`config.mk`:
```
export PLATFORM = ihp-sg13g2
export DESIGN_NAME = mul_div_unit
export DESIGN_NICKNAME = d
export VERILOG_FILES = /design/src/rtl/mul_div_unit.sv
export SDC_FILE = /design/constraint.sdc
export NUM_CORES = 2
export LEC_CHECK = 0
export BUFFER_PORTS_ARGS = -buffer_cell sg13g2_buf_1
export CORE_AREA = 22 22 774 777
export DETAILED_ROUTE_END_ITERATION = 6
export DIE_AREA = 0 0 796 799
export GPL_ROUTABILITY_DRIVEN = 0
export PLACE_DENSITY = 0.45
export SYNTH_ARGS = -nofsm -noshare
export SYNTH_HDL_FRONTEND = slang
export SYNTH_SLANG_ARGS = --single-unit
export TNS_END_PERCENT = 50
```
`constraint.sdc`:
```
create_clock -name clk -period 13 [get_ports clk]
set_input_delay 2.6 -clock clk [delete_from_list [all_inputs] [get_ports clk]]
set_output_delay 2.6 -clock clk [all_outputs]
set_load 0.005 [all_outputs]
```
`src/rtl/mul_div_unit.sv`:
```
// mul_div_unit: HI/LO multiply/divide unit.
// Multiplies complete after MUL_LATENCY cycles. Divides use a radix-2
// restoring loop on operand magnitudes, WIDTH steps plus one fix-up cycle.
// HI/LO also accept direct writes (MTHI/MTLO) while the unit is idle.
module mul_div_unit #(
  parameter int WIDTH       = 32,
  parameter int MUL_LATENCY = 3
) (
  input  logic             clk,
  input  logic             resetn,
  input  logic             start,
  input  logic [2:0]       op,
  input  logic [WIDTH-1:0] src_a,
  input  logic [WIDTH-1:0] src_b,
  input  logic             flush,
  input  logic             hi_we,
  input  logic             lo_we,
  input  logic [WIDTH-1:0] wdata,
  output logic             busy,
  output logic             done,
  output logic [WIDTH-1:0] hi_out,
  output logic [WIDTH-1:0] lo_out
);

  typedef enum logic [1:0] {
    S_IDLE = 2'd0,
    S_MUL  = 2'd1,
    S_DIV  = 2'd2
  } state_e;

  localparam logic [WIDTH-1:0] ONE      = {{(WIDTH-1){1'b0}}, 1'b1};
  localparam logic [WIDTH-1:0] ALL_ONES = {WIDTH{1'b1}};
  localparam logic [7:0]       MUL_LAST = 8'(MUL_LATENCY);
  localparam logic [7:0]       DIV_LAST = 8'(WIDTH);

  // Two's-complement negation.
  function automatic logic [WIDTH-1:0] negate(input logic [WIDTH-1:0] v);
    return ~v + ONE;
  endfunction

  // Absolute value when the operand is treated as signed.
  function automatic logic [WIDTH-1:0] magnitude(input logic [WIDTH-1:0] v, input logic sgn);
    return (sgn && v[WIDTH-1]) ? negate(v) : v;
  endfunction

  // Sign- or zero-extension to the double-width product size.
  function automatic logic [2*WIDTH-1:0] extend(input logic [WIDTH-1:0] v, input logic sgn);
    return sgn ? {{WIDTH{v[WIDTH-1]}}, v} : {{WIDTH{1'b0}}, v};
  endfunction

  state_e           state_q, state_d;
  logic [2:0]       op_q, op_d;
  logic [WIDTH-1:0] a_q, a_d, b_q, b_d;
  logic [WIDTH-1:0] rem_q, rem_d, quot_q, quot_d, dvs_q, dvs_d;
  logic [7:0]       cnt_q, cnt_d;
  logic [WIDTH-1:0] hi_q, hi_d, lo_q, lo_d;
  logic             done_q, done_d;

  logic [2*WIDTH-1:0] prod_s, acc_s, mul_res_s;
  logic [WIDTH:0]     shifted_s;
  logic [WIDTH-1:0]   diff_s;
  logic               ge_s, q_neg_s, r_neg_s;

  // Datapath: multiply/accumulate result and one restoring-divide step.
  always_comb begin
    prod_s    = extend(a_q, ~op_q[0]) * extend(b_q, ~op_q[0]);
    acc_s     = {hi_q, lo_q};
    if (op_q[2]) begin
      mul_res_s = op_q[1] ? (acc_s - prod_s) : (acc_s + prod_s);
    end else begin
      mul_res_s = prod_s;
    end
    shifted_s = {rem_q, quot_q[WIDTH-1]};
    ge_s      = (shifted_s >= {1'b0, dvs_q});
    diff_s    = shifted_s[WIDTH-1:0] - dvs_q;
    q_neg_s   = ~op_q[0] & (a_q[WIDTH-1] ^ b_q[WIDTH-1]);
    r_neg_s   = ~op_q[0] & a_q[WIDTH-1];
  end

  // Next-state and register-update logic for the IDLE/MUL/DIV controller.
  always_comb begin
    state_d = state_q;
    op_d    = op_q;
    a_d     = a_q;
    b_d     = b_q;
    rem_d   = rem_q;
    quot_d  = quot_q;
    dvs_d   = dvs_q;
    cnt_d   = cnt_q;
    hi_d    = hi_q;
    lo_d    = lo_q;
    done_d  = 1'b0;
    case (state_q)
      S_IDLE: begin
        if (hi_we) begin
          hi_d = wdata;
        end else begin
          hi_d = hi_q;
        end
        if (lo_we) begin
          lo_d = wdata;
        end else begin
          lo_d = lo_q;
        end
        if (start && !flush) begin
          op_d = op;
          a_d  = src_a;
          b_d  = src_b;
          if (op[2:1] == 2'b01) begin
            state_d = S_DIV;
            rem_d   = {WIDTH{1'b0}};
            quot_d  = magnitude(src_a, ~op[0]);
            dvs_d   = magnitude(src_b, ~op[0]);
            cnt_d   = 8'd0;
          end else begin
            state_d = S_MUL;
            cnt_d   = 8'd1;
          end
        end else begin
          state_d = S_IDLE;
        end
      end
      S_MUL: begin
        if (flush) begin
          state_d = S_IDLE;
        end else if (cnt_q == MUL_LAST) begin
          {hi_d, lo_d} = mul_res_s;
          done_d       = 1'b1;
          state_d      = S_IDLE;
        end else begin
          cnt_d = cnt_q + 8'd1;
        end
      end
      S_DIV: begin
        if (flush) begin
          state_d = S_IDLE;
        end else if (cnt_q == DIV_LAST) begin
          // Fix-up cycle: restore signs, or apply the divide-by-zero result.
          if (b_q == {WIDTH{1'b0}}) begin
            lo_d = ALL_ONES;
            hi_d = a_q;
          end else begin
            lo_d = q_neg_s ? negate(quot_q) : quot_q;
            hi_d = r_neg_s ? negate(rem_q) : rem_q;
          end
          done_d  = 1'b1;
          state_d = S_IDLE;
        end else begin
          rem_d  = ge_s ? diff_s : shifted_s[WIDTH-1:0];
          quot_d = {quot_q[WIDTH-2:0], ge_s};
          cnt_d  = cnt_q + 8'd1;
        end
      end
      default: begin
        state_d = S_IDLE;
      end
    endcase
  end

  // State and datapath registers, cleared asynchronously by resetn.
  always_ff @(posedge clk or negedge resetn) begin
    if (!resetn) begin
      state_q <= S_IDLE;
      op_q    <= 3'd0;
      a_q     <= {WIDTH{1'b0}};
      b_q     <= {WIDTH{1'b0}};
      rem_q   <= {WIDTH{1'b0}};
      quot_q  <= {WIDTH{1'b0}};
      dvs_q   <= {WIDTH{1'b0}};
      cnt_q   <= 8'd0;
      hi_q    <= {WIDTH{1'b0}};
      lo_q    <= {WIDTH{1'b0}};
      done_q  <= 1'b0;
    end else begin
      state_q <= state_d;
      op_q    <= op_d;
      a_q     <= a_d;
      b_q     <= b_d;
      rem_q   <= rem_d;
      quot_q  <= quot_d;
      dvs_q   <= dvs_d;
      cnt_q   <= cnt_d;
      hi_q    <= hi_d;
      lo_q    <= lo_d;
      done_q  <= done_d;
    end
  end

  assign busy   = (state_q != S_IDLE);
  assign done   = done_q;
  assign hi_out = hi_q;
  assign lo_out = lo_q;

endmodule

```
After elaboration in Yosys (flattened, before gate mapping)
Index checks and enable logic that the tools add are counted.
- $add $sub $neg: 8
- $mul: 1
- magnitude comparators: 1
- equal/unequal tests: 17
- multiplexer cells: 52
- bitwise gates (word level): 9
- reductions and logical operators: 16
- operators by type and width (operator ; number):
    $mux W32 ; 25
    $mux W64 ; 4
    $pmux W32 S3 ; 2
    $add A32 B1 Y32 const B ; 4
    $not A32 Y32 ; 4
    $pmux W32 S2 ; 2
    $add A64 B64 Y64 ; 1
    $mul A64 B64 Y64 ; 1
    $sub A64 B64 Y64 ; 1
    $mux W8 ; 5
    $ge A33 B32 Y1 ; 1
    $logic_not A32 Y1 ; 1
    $sub A32 B32 Y32 ; 1
    $pmux W8 S3 ; 1
    $ne A2 B2 Y1 const B ; 10
    $reduce_and A6 Y1 ; 3
    $mux W2 ; 6
    $add A8 B1 Y8 const B ; 1
    $eq A8 B2 Y1 const B ; 1
    $eq A8 B6 Y1 const B ; 1
    $ne A3 B3 Y1 const B ; 2
    $pmux W2 S3 ; 1
    $mux W1 ; 5
    $reduce_and A5 Y1 ; 1
    13 further kinds ; 20
- register bits: 238
- bits of input ports: 105

Longest topological paths before layout
- word-level depth: 8
- mapped depth: 87
- gate-level depth less buffers: 59

Worst setup path after synthesis
Ideal clock, no wire load.
- path type: register to register
- from: reg b_q[4]
- to: reg hi_q[31], in the netlist hi_out[31]
- setup time: 122 ps
- arrival time: 8910 ps
- required time: 12878 ps
- setup slack: 3968 ps
- cell stages (with the launch flop): 87
- path buffers: 27
- clock period less this slack: 9032 ps
- path through: dfrbpq_1 -> buf_8 -> buf_16 -> buf_16 -> nand4_1 -> o21ai_1 -> buf_2 -> xor2_1 -> xnor2_1 -> a21o_1 -> buf_1 -> nand3_1 -> buf_1 -> and3_2 -> or2_1 -> buf_4 -> a221oi_1 -> nand4_1 -> (+51 left out) -> buf_4 -> o21ai_1 -> a21o_2 -> buf_8 -> a21o_2 -> a21oi_2 -> o21ai_1 -> a21oi_1 -> o21ai_1 -> buf_4 -> nand4_1 -> nand4_1 -> or3_2 -> buf_8 -> and2_1 -> a221oi_1 -> o21ai_1 -> a21oi_2
- longest elaborated chain between the ends: 8
- ends and longest elaborated chain (element ; RTL line ; text):
    from (decl) ; 53 ; logic [WIDTH-1:0] a_q, a_d, b_q, b_d;
    from (signal assigned) ; 166 ; b_q <= {WIDTH{1'b0}};
    $mux W64 ; 48 ; return sgn ? {{WIDTH{v[WIDTH-1]}}, v} : {{WIDTH{1'b0}}, v};
    $mul A64 B64 Y64 ; 66 ; prod_s = extend(a_q, ~op_q[0]) * extend(b_q, ~op_q[0]);
    $add A64 B64 Y64 or $sub A64 B64 Y64 (tied branches) ; 69 ; mul_res_s = op_q[1] ? (acc_s - prod_s) : (acc_s + prod_s);
    $mux W64 ; 69 ;
    $mux W64 ; 68 ; if (op_q[2]) begin
    $mux W32 ; 126 ; end else if (cnt_q == MUL_LAST) begin
    $mux W32 ; 124 ; if (flush) begin
    $pmux W32 S3 (*) ; 93 ; case (state_q)
    to (signal assigned) ; 171 ; hi_q <= {WIDTH{1'b0}};
    to (signal assigned) ; 183 ; hi_q <= hi_d;
    to (decl) ; 56 ; logic [WIDTH-1:0] hi_q, hi_d, lo_q, lo_d;
Every way passes the cells marked *; elsewhere a longest branch is shown, timed or not. The select of a mux whose other input is x is not followed.
A chain may end at the register's enable or synchronous reset.

Worst setup path in the final report
- from: reg a_q[11]
- to: reg hi_q[31], in the netlist hi_out[31]
- longest elaborated chain between the ends: 8
- ends and longest elaborated chain (element ; RTL line ; text):
    from (decl) ; 53 ;
    from (signal assigned) ; 165 ; a_q <= {WIDTH{1'b0}};
    $mux W64 (*) ; 48 ;
    $mul A64 B64 Y64 (*) ; 66 ;
    $add A64 B64 Y64 or $sub A64 B64 Y64 (tied branches) ; 69 ;
    $mux W64 ; 69 ;
    $mux W64 (*) ; 68 ;
    $mux W32 (*) ; 126 ;
    $mux W32 (*) ; 124 ;
    $pmux W32 S3 (*) ; 93 ;
Marks and branches as above.

==> results.md <==
* Fillers at 40290
* Grt ovf at 0
* Core area at 565400 um2
* Share of the clock period used by the worst path after layout at 0.9299
* Startpoint of the worst hold path: cnt_q[7]
* Setup Buffers After CTS at 0
* Number of clock buffers inserted by TritonCTS at 39
* Vias per Instance at 6.640
* Vert. Die Dim at 799 um
* Total global-route track usage at 0.1025
* Worst Max-Slew Pin Slew at 921.5 ps
* Total via count in the routed design at 98630
* CP delay by family, top: compound AO/OA/AOI/OAI gates
* Length of routed Metal3 wiring at 249000 um
* Setup total negative slack at 0 ps
* Final hold vios at 0
* Worst setup path startpoint: a_q[11]
* Count of buffers inserted at the top-level ports at 170
* Final Skew at 17.53 ps
* CTS tree: done
* Clock transition at the register clock pins on the worst setup and hold paths after CTS at 20 ps
* Largest net degree at the start of global routing at 9
* Average instance area after synthesis at 10.80 um2
* Crit Path Max Fanout at 8
* Post-layout min period at 12090 ps
* Max-fanout violation count at 3
* Final slew viol count at 0
* Sum of routed wire segments on Metal2 at 249100 um
* Worst Setup Start Kind: register
* Worst skew pair latency at 290 ps
* Area growth from synthesis to final layout at -5.562%
* Crit Path Category: register to register
* Worst Path Arrival at 12250 ps
* Worst setup slack before clock tree synthesis at 1238 ps
* Remaining routing DRC violations at 0
* Num ports at 171
* Die X at 796 um
* Detailed-route wire length at 527300 um
* Fraction of layout instances using a drive strength above 1 at 0.01185
* Maximum number of buffers from clock root to sink at 3
* Maximum clock frequency at 82.72 MHz
* Number of gates resized after CTS at 0
* Register bit total from synthesis at 238
* CP most frequent cell: xnor2_1
* Share of synthesized area occupied by flip-flops and latches at 0.06893
* Master of the slowest instance on the critical path: a221oi_1
* Antenna violations before repair at 29
* # rows at 199
* Drt first-iter violations at 6174
* Setup violators final at 0
* Synthesized area at 169200 um2
* Effective utilization at floorplan at 0.2992
* Clock Sink Count at 238
* Number of buffers and inverters on the critical path at 3
* Path category of the worst min-delay check: register to register
* Sum of Metal4 wire segment lengths after detailed routing at 28530 um
* Tapcells inserted at 0
* Launch instance of the worst register-to-register path: a_q[11]
* Total of hold buffers inserted after clock tree synthesis at 0
* Vias in the first global route at 92620
* Setup crit end kind: register
* Detailed-routing iteration count for the pre-antenna-repair pass at 6
* Antenna Nets Post-Route at 0
* Floorplan die area at 636000 um2
* Endpoint required time on the critical path at 13160 ps
* Total number of yosys warnings at 1
* Most frequent standard cell in the layout excluding fill and tap cells: xnor2_1
* Total nets after synthesis at 15760
* Worst-case setup margin in the final layout at 910.8 ps
* Slew margin rel. at 0.6325
* # Max-Cap Violations at 0
* Gate count after technology mapping at 15660
* Unrepaired setup endpoints after global routing: no
* Post-DP HPWL at 462900 um
* Run status: finished, violations left
* Unique masters post-synth at 46
* Wire length of the first global-routing pass at 739600 um
* Root buffer selected by CTS: buf_16
* Violated checks: max-fanout violations
* Number of levels in the clock H-tree at 3
* Commonest cells after routing, fill and taps aside: xnor2_1 (2417), nand2_1 (2314), o21ai_1 (1702)
* Nets at 14950
* Routed length per instance at 35.50 um
* Delay of the slowest critical-path stage at 420 ps
[sequential cells by signal, summed over array words and instances (netlist names)]
name and flops:
hi_out 32, quot_q 32, lo_out 32, state_q 2
rem_q 32, a_q 32, b_q 32, dvs_q 32
op_q 3, cnt_q 8, done 1
[layer usage]
layer    GRT usage  vias up  share of wire
Metal1           -    49440              -
Metal2      0.2335    46430           0.47
Metal3      0.1765     2682           0.47
Metal4    0.005268       86          0.054
Metal5  0.00004723        -         0.0013
[stage by stage]
step                      instance area [um2]  std cells  hold WS, ps    util
after floorplan                        169200      15660        262.5       -
after global placement                 157800      14810        294.3  0.2792
after detailed placement               157800      14810        291.6  0.2792
after CTS                              159700      14850        298.6  0.2825
after global routing                   159700      14850        320.5  0.2825
final                                  159700      14850        295.7  0.2825
[kinds of logic (layout without fill, tap and decap cells)]
| kind of cell | Yosys count | after routing | synth area share |
|---|---|---|---|
| and+or+nand+nor | 5983 | 5983 | 0.2960 |
| AOI/OAI and AO/OA | 3642 | 3642 | 0.2118 |
| xor gates and xnor gates | 3176 | 3176 | 0.2726 |
| buffers and inverters | 2436 | 1625 | 0.1309 |
| DFF | 238 | 238 | 0.06893 |
| muxes | 184 | 184 | 0.01986 |
| other | 0 | 6 | 0 |
[final timing paths]
| kind | endpoint | slack (ps) | cells after the start |
|---|---|---|---|
| max in group asynchronous | a_q[25] | 8530 | 7 |
| hold / removal | cnt_q[7] | 300 | 1 |
| setup reg to reg | hi_out[31] | 910 | 59 |
| hold reg to reg | cnt_q[7] | 300 | 1 |
| setup / recovery | hi_out[31] | 910 | 59 |
| min in group asynchronous | a_q[6] | 2720 | 1 |
[cell type report]
type	instances	area, um2	share of cell area
clock buffers	41	1860	0.01164
inverters	418	2333	0.01461
diodes	6	32.66	0.0002044
clock inverters	1	7.258	0.00004543
multi-input cells	12990	135400	0.8473
repair buffers	1165	8502	0.05322
flip-flops and latches	238	11660	0.07299
[synth_stat cells (all sizes together)]
cell type	count	area, um2
and3	92	1168
o21ai	1702	15440
mux4	1	38.10
nor4	60	751.2
inv	418	2333
or4	24	350.2
mux2	183	3320
nand3b	52	660.4
nand3	289	2622
nand4	249	2711
xor2	759	11020
or3	89	1132
a22oi	390	4231
a21o	343	4365
and4	57	827.4
dfrbpq	238	11660
nand2b	349	3177
xnor2	2417	35080
nor2b	227	2067
nor2	1178	8575
nand2	2340	17080
nor3	244	2279
or2	319	2903
and2	414	3761
buf	2018	19810
a21oi	1075	9867
a221oi	132	1916
Power is left out: the tool's default activity adds up to more than one toggle a clock period on the data nets, which glitch-free logic cannot reach.
